`config.mk`:
```
export PLATFORM = asap7
export DESIGN_NAME = uart_rx_frame
export DESIGN_NICKNAME = d
export VERILOG_FILES = /design/src/rtl/uart_pkg.sv /design/src/rtl/uart_sync2.sv /design/src/rtl/uart_rx_frame.sv
export SDC_FILE = /design/constraint.sdc
export NUM_CORES = 1
export LEC_CHECK = 0
export BUFFER_PORTS_ARGS = -buffer_cell BUFx2_ASAP7_75t_R
export CAP_MARGIN = 10
export CORE_AREA = 0.5 0.5 8.4 8.6
export CORNER = BC
export CTS_CLUSTER_DIAMETER = 25
export DETAILED_ROUTE_END_ITERATION = 10
export DIE_AREA = 0 0 8.9 9.1
export PLACE_DENSITY = 0.64
export SLEW_MARGIN = 20
export SYNTH_ARGS = -nofsm -noshare
export SYNTH_HDL_FRONTEND = slang
export SYNTH_SLANG_ARGS = --single-unit
```
`constraint.sdc`:
```
# times in ps, capacitances in fF
create_clock -name clk -period 260 [get_ports clk]
set_input_delay 13 -clock clk [delete_from_list [all_inputs] [get_ports clk]]
set_output_delay 13 -clock clk [all_outputs]
set_load 5 [all_outputs]
```
`src/rtl/uart_pkg.sv`:
```
// Shared UART definitions: FSM state codes, line idle level, frame width
// and the even-parity helper used by the receive stage.
package uart_pkg;

    localparam logic [2:0] IDLE    = 3'd0;
    localparam logic [2:0] START   = 3'd1;
    localparam logic [2:0] DATA    = 3'd2;
    localparam logic [2:0] PARITY  = 3'd3;
    localparam logic [2:0] STOP    = 3'd4;
    localparam logic [2:0] RECOVER = 3'd5;

    localparam logic UART_IDLE_LEVEL = 1'b1;
    localparam int   DATA_BITS       = 8;

    // High when data plus received parity bit do not give even parity.
    function automatic logic parity_bad(input logic [DATA_BITS-1:0] d, input logic p);
        return ^{d, p};
    endfunction

endpackage

```
`src/rtl/uart_sync2.sv`:
```
// Generic two-flop synchronizer for asynchronous single-bit inputs.
// RST_VAL selects the level both flops take on reset.
module uart_sync2 #(
    parameter logic RST_VAL = 1'b0
) (
    input  logic clk,
    input  logic rst,
    input  logic d,
    output logic q
);

    logic meta_q, meta_d;
    logic sync_q, sync_d;

    // Next-state: shift the input through the two stages.
    always_comb begin
        meta_d = d;
        sync_d = meta_q;
    end

    // Synchronizer flops, reset to the configured level.
    always_ff @(posedge clk or posedge rst) begin
        if (rst) begin
            meta_q <= RST_VAL;
            sync_q <= RST_VAL;
        end else begin
            meta_q <= meta_d;
            sync_q <= sync_d;
        end
    end

    assign q = sync_q;

endmodule

```
`src/rtl/uart_rx_frame.sv`:
```
// UART receiver: oversamples rx_in, recovers LSB-first frames, strobes
// rx_done with each good byte and flags framing errors.
// Macro UART_RX_PARITY_EN: when defined, frames are 8E1 and parity_err is
// live; when undefined, frames are 8N1 and parity_err is tied low.
// CLKS_PER_BIT must be at least 4 so the half-bit start check is meaningful.
module uart_rx_frame
    import uart_pkg::*;
#(
    parameter int CLK_FREQ_HZ  = 50000000,
    parameter int BAUD         = 115200,
    parameter int CLKS_PER_BIT = CLK_FREQ_HZ / BAUD
) (
    input  logic                 clk,
    input  logic                 rst,
    input  logic                 rx_in,
    output logic [DATA_BITS-1:0] rx_data,
    output logic                 rx_done,
    output logic                 frame_err,
    output logic                 parity_err,
    output logic                 busy
);

    localparam int                CNT_W    = $clog2(CLKS_PER_BIT);
    localparam logic [CNT_W-1:0]  CNT_LAST = CNT_W'(CLKS_PER_BIT - 1);
    localparam logic [CNT_W-1:0]  CNT_HALF = CNT_W'(CLKS_PER_BIT / 2 - 1);
    localparam logic [2:0]        IDX_LAST = 3'(DATA_BITS - 1);

    logic                 rx_s;
    logic [2:0]           state_q,   state_d;
    logic [CNT_W-1:0]     clk_cnt_q, clk_cnt_d;
    logic [2:0]           bit_idx_q, bit_idx_d;
    logic [DATA_BITS-1:0] shift_q,   shift_d;
    logic [DATA_BITS-1:0] rx_data_q, rx_data_d;
    logic                 rx_done_q, rx_done_d;
    logic                 frame_err_q, frame_err_d;
    logic                 par_err_q, par_err_d;
    logic                 par_bad_q, par_bad_d;
    logic                 stop_blocked;

    uart_sync2 #(
        .RST_VAL (UART_IDLE_LEVEL)
    ) u_sync (
        .clk (clk),
        .rst (rst),
        .d   (rx_in),
        .q   (rx_s)
    );

`ifdef UART_RX_PARITY_EN
    // A frame with bad parity has already reported; its stop bit is only consumed.
    assign stop_blocked = par_bad_q;
`else
    assign stop_blocked = 1'b0;
`endif

    // Frame FSM: start validation, data shifting, parity/stop sampling.
    always_comb begin
        state_d     = state_q;
        clk_cnt_d   = clk_cnt_q + 1'b1;
        bit_idx_d   = bit_idx_q;
        shift_d     = shift_q;
        rx_data_d   = rx_data_q;
        rx_done_d   = 1'b0;
        frame_err_d = 1'b0;
        par_err_d   = 1'b0;
        par_bad_d   = par_bad_q;
        case (state_q)
            IDLE: begin
                clk_cnt_d = '0;
                par_bad_d = 1'b0;
                if (!rx_s) state_d = START;
            end
            START: begin
                if (clk_cnt_q == CNT_HALF) begin
                    clk_cnt_d = '0;
                    bit_idx_d = '0;
                    state_d   = rx_s ? IDLE : DATA;
                end
            end
            DATA: begin
                if (clk_cnt_q == CNT_LAST) begin
                    clk_cnt_d          = '0;
                    shift_d[bit_idx_q] = rx_s;
                    if (bit_idx_q == IDX_LAST) begin
`ifdef UART_RX_PARITY_EN
                        state_d = PARITY;
`else
                        state_d = STOP;
`endif
                    end else begin
                        bit_idx_d = bit_idx_q + 1'b1;
                    end
                end
            end
`ifdef UART_RX_PARITY_EN
            PARITY: begin
                if (clk_cnt_q == CNT_LAST) begin
                    clk_cnt_d = '0;
                    par_bad_d = parity_bad(shift_q, rx_s);
                    par_err_d = parity_bad(shift_q, rx_s);
                    state_d   = STOP;
                end
            end
`endif
            STOP: begin
                if (clk_cnt_q == CNT_LAST) begin
                    clk_cnt_d = '0;
                    if (stop_blocked) begin
                        state_d = rx_s ? IDLE : RECOVER;
                    end else if (rx_s) begin
                        rx_data_d = shift_q;
                        rx_done_d = 1'b1;
                        state_d   = IDLE;
                    end else begin
                        frame_err_d = 1'b1;
                        state_d     = RECOVER;
                    end
                end
            end
            RECOVER: begin
                clk_cnt_d = '0;
                if (rx_s) state_d = IDLE;
            end
            default: begin
                clk_cnt_d = '0;
                state_d   = IDLE;
            end
        endcase
    end

    // State, counters, data and pulse registers; reset aborts any frame.
    always_ff @(posedge clk or posedge rst) begin
        if (rst) begin
            state_q     <= IDLE;
            clk_cnt_q   <= '0;
            bit_idx_q   <= '0;
            shift_q     <= '0;
            rx_data_q   <= '0;
            rx_done_q   <= 1'b0;
            frame_err_q <= 1'b0;
            par_err_q   <= 1'b0;
            par_bad_q   <= 1'b0;
        end else begin
            state_q     <= state_d;
            clk_cnt_q   <= clk_cnt_d;
            bit_idx_q   <= bit_idx_d;
            shift_q     <= shift_d;
            rx_data_q   <= rx_data_d;
            rx_done_q   <= rx_done_d;
            frame_err_q <= frame_err_d;
            par_err_q   <= par_err_d;
            par_bad_q   <= par_bad_d;
        end
    end

    assign rx_data    = rx_data_q;
    assign rx_done    = rx_done_q;
    assign frame_err  = frame_err_q;
    assign parity_err = par_err_q;
    assign busy       = (state_q != IDLE);

endmodule

```
==> metrics, run 1 <==
path type of the worst setup path=reg -> reg; first-pass GRT wire length=745 um; WL M4=approximately 26 um; fraction of layout instances using a drive strength above 1=26.5%; CTS buffer count=5; Total Routing Usage GR=between 7 and 8%; Gate power share=under 10%; syn avg cell area=about 0.15 um2; CTS tree=done; vias=between 1500 and 2000; clock network power share=between 40% and 50%; DP HPWL=around 320 um; fill count=323; skew final=3.36 ps; Num Clock Sinks=35; post-synthesis xor/xnor area fraction=1.79%; Final Power=261 uW; Post-CTS Repair Setup Buffers=0; area grow syn2layout=18.1%; Iteration-0 DRC Markers=32; Pleak=roughly 15 nW; RSZ-0062 raised after global routing=no; Ant. Diodes=0; largest family of logic cells by synthesized area=simple AND/OR/NAND/NOR gates; largest net degree at the start of global routing=20; Die H=approximately 9 um; number of remaining DRC errors=0; IO Pins=15; Adder-Cell Fraction of Synth Area=0%; CTS H-tree depth=2; wire length per cell=about 1.4 um; CP startpoint kind=flop; FP Rows=29; routed wl M3=~220 um; register clock-pin slew on the reported worst setup and hold paths=about 23 ps; mapped cell area=about 27 um2; vias in the first global route=1657; worst hold slack=7.81 ps; Worst slew margin=between 60% and 70%; core area=~61 um2; sw frac=about 29%; setup TNS=0 ps; global placement routability congestion=between 0.4 and 0.5; CP required=roughly 280 ps; M2 Routed Length=169 um; post-synthesis compound-gate area fraction=15.7%; outcome=finished clean; initial core utilization=43.9%; Max-Cap Viols=0; Most used DFF post-synth=DFFASRHQNx1; HP Class=in -> reg; nets=between 200 and 250; minimum clock period=approximately 230 ps; fmax=~4.4 GHz; port bufs=13; Final Max Tran Viols=0; via density per instance=between 5 and 6; share of synthesized registers carrying an async set or reset=100%; Yosys warning count=1; top sig layer=M5; simple-gate share of the synthesized area=approximately a quarter; Yosys reg bits=35; sequential share of power=45.3%; Clk Latency, worst-skew pair=38 ps; die width=8.90 um; drt first pass iters=2; Mapped Cells=~180; clk root buf=BUFx2; crit path DAT=249 ps; total wire length=between 400 and 500 um; post-synthesis sequential area ratio=approximately half; Post-DRT Antenna Nets=0; Clock Path Buffers=2; worst-path fanout max=10; # setup viols final=0; fin crit share=around 87%; Worst-Margin Slew=110 ps; commonest cells after routing, fill and taps aside=DFFASRHQNx1, TIEHIx1, INVx1; crit end category=flop; peak supply drop=1.67 mV; PwrDens=8200 mW/mm2; Psw=~76 uW; Final Hold Viols=0; Synth cell types=30; Pint=~180 uW; Die Area=~81 um2; Overflow after GRT=0
synthesized netlist by cell type (all sizes together) (2+ instances only):
| cell type | n | area (um2) |
|---|---|---|
| XOR2 | 2 | 0.321 |
| OR2 | 5 | 0.437 |
| OA21 | 7 | 0.714 |
| AOI21 | 8 | 0.933 |
| AND3 | 11 | 0.962 |
| OR5 | 9 | 1.05 |
| NAND2 | 12 | 1.05 |
| NOR2 | 5 | 0.496 |
| AOI211 | 3 | 0.525 |
| AND2 | 16 | 1.40 |
| BUF | 6 | 0.510 |
| INV | 26 | 1.18 |
| AO21 | 2 | 0.175 |
| DFFASRHQN | 35 | 13.3 |
| OR3 | 12 | 1.05 |
| OAI21 | 7 | 0.816 |
| AO221 | 3 | 0.437 |
| OR4 | 5 | 0.510 |
state kept, by name, summed over array words and instances (netlist names):
signal,cells
clk_cnt_q,9
rx_data,8
shift_q,8
bit_idx_q,3
state_q,3
frame_err,1
rx_done,1
u_sync.meta_q,1
u_sync.q,1
routing by layer:
metal | vias up | global-route usage (%)
M4 | 17 | 2.01
M5 | 0 | 1.99
M6 | 0 | 0
M1 | 699 | -
M7 | - | 0
M2 | 996 | 16.0
M3 | 61 | 15.5
logic make-up after synthesis:
family | Yosys count
buf+inv | 32
other cells | 2
simple gates | 77
xor+xnor | 3
flops | 35
compound gates | 34
final timing paths:
path | cells after the start | to | slack, ps | startpoint
max in group asynchronous | 4 | bit_idx_q[1] | 187 | rst
max | 5 | rx_data[5] | 35 | clk_cnt_q[4]
min reg2reg | 1 | u_sync.q | 31 | u_sync.meta_q
min | 4 | u_sync.meta_q | 8 | rx_in
max reg2reg | 5 | rx_data[5] | 35 | clk_cnt_q[4]
min in group asynchronous | 3 | clk_cnt_q[5] | 9 | rst
what timing repair did:
action / CTS / global route
hold buffers: 4 / 0
gates resized for setup: 0 / 0
hold endpoints to repair: 15 / 0
critical path, stage by stage, from the launching register on:
cell and delay [ps]:
DFFASRHQNx1 58, OR2x2 22, OR5x1 34, OR5x1 60, AND2x2 27, AOI21x1 9
through the flow:
step	util (%)	instance area, um2	worst slack, ps	cells
2_1_floorplan	-	28.4	51.6	217
3_3_place_gp	50.1	30.7	42.4	284
3_5_place_dp	50.1	30.7	40.4	284
4_1_cts	51.8	31.8	35.9	296
5_1_grt	51.8	31.8	29.9	296
6_report	51.8	31.8	34.6	296
power by group through the flow:
stage                     logic (mW)  registers, mW  clock network, mW
after CTS                     0.0124          0.118              0.133
after global placement        0.0111          0.122                  0
after global routing          0.0136          0.118              0.138
final                         0.0125          0.118              0.130
after floorplan              0.00948          0.122                  0
after detailed placement      0.0111          0.122                  0
final cells by class:
| cell class | count | area (um2) | area share (%) |
|---|---|---|---|
| clock buffers | 8 | 0.787 | 2.48 |
| inverters | 26 | 1.18 | 3.72 |
| multi-input cells | 114 | 11.9 | 37.3 |
| flip-flops and latches | 35 | 13.3 | 41.7 |
| well taps | 58 | 1.69 | 5.32 |
| tie cells | 36 | 1.57 | 4.95 |
| repair buffers | 19 | 1.41 | 4.45 |
Power figures use the tool's default switching activity.
==> inputs of run 2 (changes only) <==
RECOVER_POWER = 25   (was unset)
==> run 2 against run 1 <==
- combinational power is essentially flat
- power shrank 0.13%
- worst setup slack lost 0.076 ps
- hold slack is the same
- design area is essentially flat
- register-to-register slack is essentially flat
- clock power is essentially flat
==> metrics, run 2 (same netlist as run 1, synthesis figures left out) <==
outcome=finished clean; RSZ-0062 raised after global routing=no; Ant. Diodes=0 (unchanged); largest net degree at the start of global routing=20 (unchanged); Final Hold Viols=0 (unchanged); CP startpoint kind=flop; Post-DRT Antenna Nets=0 (unchanged); post-placement cell area=30.7 um2 (unchanged); Max-Cap Viols=0 (unchanged); Largest register FFs=9 (unchanged); clock network power share=49.9% (about the same); M3 Track Usage GR=15.5% (unchanged); fin crit share=86.7% (about the same); vias=1772 (-0.056%); most used cell, CP=OR5x1; peak supply drop=1.66 mV (-0.61%); CTS H-tree depth=2 (unchanged); initial core utilization=43.9% (unchanged); Die H=9.10 um (unchanged); wire length per cell=1.45 um (-0.23%); core area=61.3 um2 (unchanged); via density per instance=5.99 (about the same); setup TNS=0 ps (unchanged); DP HPWL=324 um (unchanged); Post-CTS Repair Setup Buffers=0 (unchanged); Gate power share=4.8% (about the same); CTS tree=done; total wire length=428 um (-0.23%); fraction of layout instances using a drive strength above 1=26.5% (unchanged); M2 Track Usage GR=16.0% (unchanged); Layout Cells excl Fill=296 (unchanged); Num Clock Sinks=35 (unchanged); global placement routability congestion=0.499 (unchanged); Place WS=40.4 ps (unchanged); clk root buf=BUFx2; die width=8.90 um (unchanged); Final Power=260 uW (-0.13%); register clock-pin slew on the reported worst setup and hold paths=23 ps (about the same); worst path cell trace=OR2x2 > OR5x1 > OR5x1 > AND2x2 > AOI21x1; nets=240 (unchanged); Non-Filler Cell Area, Final=31.8 um2 (about the same); crit end category=flop; Clock Path Buffers=2 (unchanged); port bufs=13 (unchanged); fill count=322 (-0.31%); Worst slew margin=65.7% (+0.22 points); sequential share of power=45.4% (about the same); Final Max Tran Viols=0 (unchanged); # setup viols final=0 (unchanged); worst hold slack=7.81 ps (unchanged); total placed cells including tap cells=284 (unchanged); HP Class=in -> reg; CP peak stage delay=60 ps (about the same); Core Util, Final=51.8% (about the same); Pint=185 uW (about the same); first-pass GRT wire length=745 um (unchanged); Biggest register=clk_cnt_q; area grow syn2layout=18.0% (about the same); vias in the first global route=1657 (unchanged); skew final=3.36 ps (unchanged); path type of the worst setup path=reg -> reg; Psw=75.7 uW (-0.27%); FP Rows=29 (unchanged); fmax=4.43 GHz (about the same); number of remaining DRC errors=0 (unchanged); GRT busiest layer=M2; drt first pass iters=2 (unchanged); crit path DAT=249 ps (about the same); Iteration-0 DRC Markers=32 (unchanged); minimum clock period=225 ps (+0.0758 ps); worst-path fanout max=10 (unchanged); M4 Resource Use GR=2.01% (unchanged); CTS buffer count=5 (unchanged); sw frac=29.1% (-0.041 points); PwrDens=8190 mW/mm2 (about the same); Overflow after GRT=0 (unchanged); Worst-Margin Slew=110 ps (-0.712 ps); Pleak=14.5 nW (-0.15%); Clk Latency, worst-skew pair=38 ps (about the same); IO Pins=15 (unchanged); Die Area=81.0 um2 (unchanged); worst setup margin=34.5 ps (-0.0758 ps); Total Routing Usage GR=7.31% (unchanged); commonest cells after routing, fill and taps aside=DFFASRHQNx1, TIEHIx1, INVx1; CP max stage cell=OR5x1; CP required=284 ps (about the same)
## run 2: worst max-delay path, delay by kind of cell (launching register included)
family,cells,cell delay (ps)
simple gates,4,143
compound gates,1,9
flops,1,58
## run 2: power groups by stage
stage	clock network [mW]	registers, mW	logic (mW)
3_3_place_gp	0	0.122	0.0111
6_report	0.130	0.118	0.0124
4_1_cts	0.133	0.118	0.0124
3_5_place_dp	0	0.122	0.0111
5_1_grt	0.138	0.118	0.0134
2_1_floorplan	0	0.122	0.00948
## run 2: worst paths after layout
path / startpoint / end / slack (ps) / depth (start not counted)
setup / recovery: clk_cnt_q[4] / rx_data[5] / 35 / 5
hold / removal: rx_in / u_sync.meta_q / 8 / 4
setup reg to reg: clk_cnt_q[4] / rx_data[5] / 35 / 5
hold reg to reg: u_sync.meta_q / u_sync.q / 31 / 1
max in group asynchronous: rst / bit_idx_q[1] / 179 / 4
min in group asynchronous: rst / clk_cnt_q[5] / 9 / 3
## run 2: what timing repair did
item	CTS	global route
resized for setup	0	0
endpoints found under the hold margin	15	0
hold buffers	4	0
## run 2: per-layer routing
metal / part of all wire (%) / vias up / routed length [um]
M7: 0 / - / 0
M6: 0 / 0 / 0
M5: 2.1 / 0 / 9
M4: 6.1 / 17 / 26
M3: 52 / 59 / 223
M2: 40 / 997 / 170
M1: - / 699 / -
## run 2: final cells by class
class | count | area (um2) | area share (%)
clock buffer | 8 | 0.787 | 2.48
inverter | 26 | 1.18 | 3.72
multi-input combinational | 114 | 11.9 | 37.4
sequential | 35 | 13.3 | 41.8
tap | 58 | 1.69 | 5.32
tie | 36 | 1.57 | 4.96
timing repair buffer | 19 | 1.40 | 4.41
==> inputs of run 3 (changes only) <==
CORE_AREA = 0.5 0.5 8.5 8.7   (was 0.5 0.5 8.4 8.6)
DIE_AREA = 0 0 9 9.2   (was 0 0 8.9 9.1)
SYNTH_HIERARCHICAL = 1   (was unset)
SYNTH_MINIMUM_KEEP_SIZE = 0   (was unset)
TNS_END_PERCENT = 100   (was unset)
==> run 3 against run 2 <==
- wire length fell by 1.4%
- worst setup slack gained 21 ps
- synthesized cell count grew 7.1%
- critical path depth is the same
- global-route usage fell by 0.44 points
- sequential power is essentially flat
- sequential share of layout area decreased by 0.92 points
- power increased by 18%
- design area rose by 2.2%
- utilization down 1.3 points
- combinational power rose by 21%
- hold slack lost 3.1 ps
==> metrics, run 3 <==
total wire length=422 um (-1.4%); global placement routability congestion=0.516 (+3.5%); initial core utilization=43.3% (-0.63 points); CP peak stage delay=65 ps (+5 ps); die width=9 um (+1.1%); vias=1745 (-1.5%); leading cell types by count after synthesis=DFFASRHQNx1, INVx1, NAND2x1; wire length per cell=1.37 um (-5.2%); Die Area=82.8 um2 (+2.2%); drt first pass iters=4 (+2); Total Routing Usage GR=6.87% (-0.44 points); worst path cell trace=OR4x1 > OR3x1 > OR2x2 > OAI21x1 > AND3x2; largest net degree at the start of global routing=34 (+70%); CP startpoint kind=flop; Clk Latency, worst-skew pair=38 ps (about the same); Biggest register=clk_cnt_q; vias in the first global route=1588 (-4.2%); worst r2r path cells=5 (unchanged); RSZ-0062 raised after global routing=no; Worst slew margin=66.7% (+1.0 points); worst setup margin=55.7 ps (+21.2 ps); fraction of layout instances using a drive strength above 1=28.6% (+2.2 points); outcome=finished clean; syn avg cell area=0.142 um2 (-3.5%); Num Clock Sinks=35 (unchanged); fill count=332 (+3.1%); leading area contributor after synthesis=DFFASRHQNx1; commonest cells after routing, fill and taps aside=DFFASRHQNx1, TIEHIx1, INVx1; share of synthesized registers carrying an async set or reset=100% (unchanged); Reg2Reg Capture Point=clk_cnt_q[8]; setup TNS=0 ps (unchanged); IO Pins=15 (unchanged); Post-DRT Antenna Nets=0 (unchanged); Most used DFF post-synth=DFFASRHQNx1; post-placement cell area=31.0 um2 (+0.95%); crit path DAT=230 ps (-19 ps); worst-path fanout max=8 (-2); Final Power=306 uW (+18%); Yosys warning count=33 (+32); first-pass GRT wire length=726 um (-2.6%); area grow syn2layout=16.8%; CTS tree=done; Place WS=59.6 ps (+19.2 ps); fmax=4.89 GHz (+10%); nets=250 (+4.2%); PwrDens=9430 mW/mm2 (+15%); fin crit share=78.6% (-8.2 points); count leader, synth=DFFASRHQNx1; Final Hold Viols=0 (unchanged); CP max stage cell=DFFASRHQNx1; HP Class=in -> async; Ant. Diodes=0 (unchanged); CP required=286 ps (+3 ps); RR Startpoint=clk_cnt_q[0]; clk root buf=BUFx2; Setup crit start=clk_cnt_q[0]; Iteration-0 DRC Markers=28 (-13%); Synth area leaders=DFFASRHQNx1, OAI21x1, NAND2x1; Non-Filler Cell Area, Final=32.5 um2 (+2.2%); # setup viols final=0 (unchanged); CTS buffer count=5 (unchanged); peak supply drop=3.61 mV (+120%); mapped cell area=27.8 um2 (+3.4%); Die H=9.20 um (+1.1%); crit end category=flop; DP HPWL=302 um (-6.7%); FP Rows=30 (+3.4%); CTS H-tree depth=2 (unchanged); Pleak=16.4 nW (+13%); number of remaining DRC errors=0 (unchanged); Yosys top cell area share=47.7% (-1.6 points); Largest register FFs=9 (unchanged); Critical Path Sink=clk_cnt_q[8]; path type of the worst setup path=reg -> reg; post-synthesis sequential area ratio=47.7% (-1.6 points); Synth cell types=32 (+6.7%); core area=64.3 um2 (+4.9%); skew final=3.73 ps (+0.376 ps); Max-Cap Viols=0 (unchanged); Mapped Cells=196 (+7.1%); Core Util, Final=50.5% (-1.3 points); Worst-Margin Slew=106 ps (-3.21 ps); minimum clock period=204 ps (-21.2 ps); port bufs=13 (unchanged); Clock Path Buffers=2 (unchanged); Final Max Tran Viols=0 (unchanged); via density per instance=5.67 (-5.4%); Yosys reg bits=35 (unchanged); flop-to-flop setup slack=56 ps (+21 ps); Overflow after GRT=0 (unchanged); register clock-pin slew on the reported worst setup and hold paths=24 ps (about the same)
[run 3: cell types whose count changed after synthesis, sizes merged, moves of 4 or more]
cell,previous run,this run
OR5,9,3
INV,26,32
OAI21,7,12
AOI21,8,0
BUF,6,10
OA21,7,12
[run 3: cell type report]
class	instances	area [um2]	area share, %
inverters	32	1.52	4.67
repair buffers	21	1.55	4.76
multi-input cells	116	11.8	36.2
well taps	60	1.75	5.39
clock buffers	8	1.06	3.28
flip-flops and latches	35	13.3	40.8
tie cells	36	1.57	4.85
[run 3: worst max-delay path: cells and delay by family (launching register included)]
family	cells	cell delay [ps]
AO/OA/AOI/OAI	1	10
flip-flops	1	65
AND/OR/NAND/NOR	4	116
[run 3: per-layer routing]
layer	track usage, %	share of wire, %	wire [um]
M3	13.7	52	219
M5	1.52	1.4	6
M4	2.15	5.5	23
M7	0	0	0
M6	0	0	0
M2	16.2	41	172
[run 3: cell families (layout without fill, tap and decap cells)]
logic type                after synthesis  in the layout  synth area share, %
and+or+nand+nor                        80             80                 27.6
buffers and inverters                  42             61                 9.54
DFF                                    35             35                 47.7
AOI/OAI and AO/OA                      33             33                 12.9
other                                   3             36                0.472
xor gates and xnor gates                3              3                 1.78
[run 3: timing repair]
action,4_1_cts,5_1_grt
gates resized for setup,0,0
hold buffers,6,0
endpoints found under the hold margin,3,0
setup buffers,0,0
[run 3: stage by stage]
stage	hold WS [ps]	instances
after floorplan	-5.58	229
after global placement	12.3	294
after detailed placement	12.3	294
after CTS	3.18	308
after global routing	4.23	308
final	4.69	308
[run 3: worst min path at each step]
stage / from / end / depth (start not counted)
after floorplan: rst / u_sync/meta_q / 1
after global placement: rst / u_sync/meta_q / 2
after detailed placement: rst / u_sync/meta_q / 2
after CTS: rst / u_sync/meta_q / 5
after global routing: rst / u_sync/q / 5
final: rst / u_sync/meta_q / 5
[run 3: report_power, final]
part	leakage, nW	total, mW	internal, mW	switching (mW)
combinational	11.9	0.0150	0.00324	0.0118
sequential	3.61	0.118	0.117	0.000489
clock	0.902	0.173	0.104	0.0698
total	16.4	0.306	0.224	0.0821
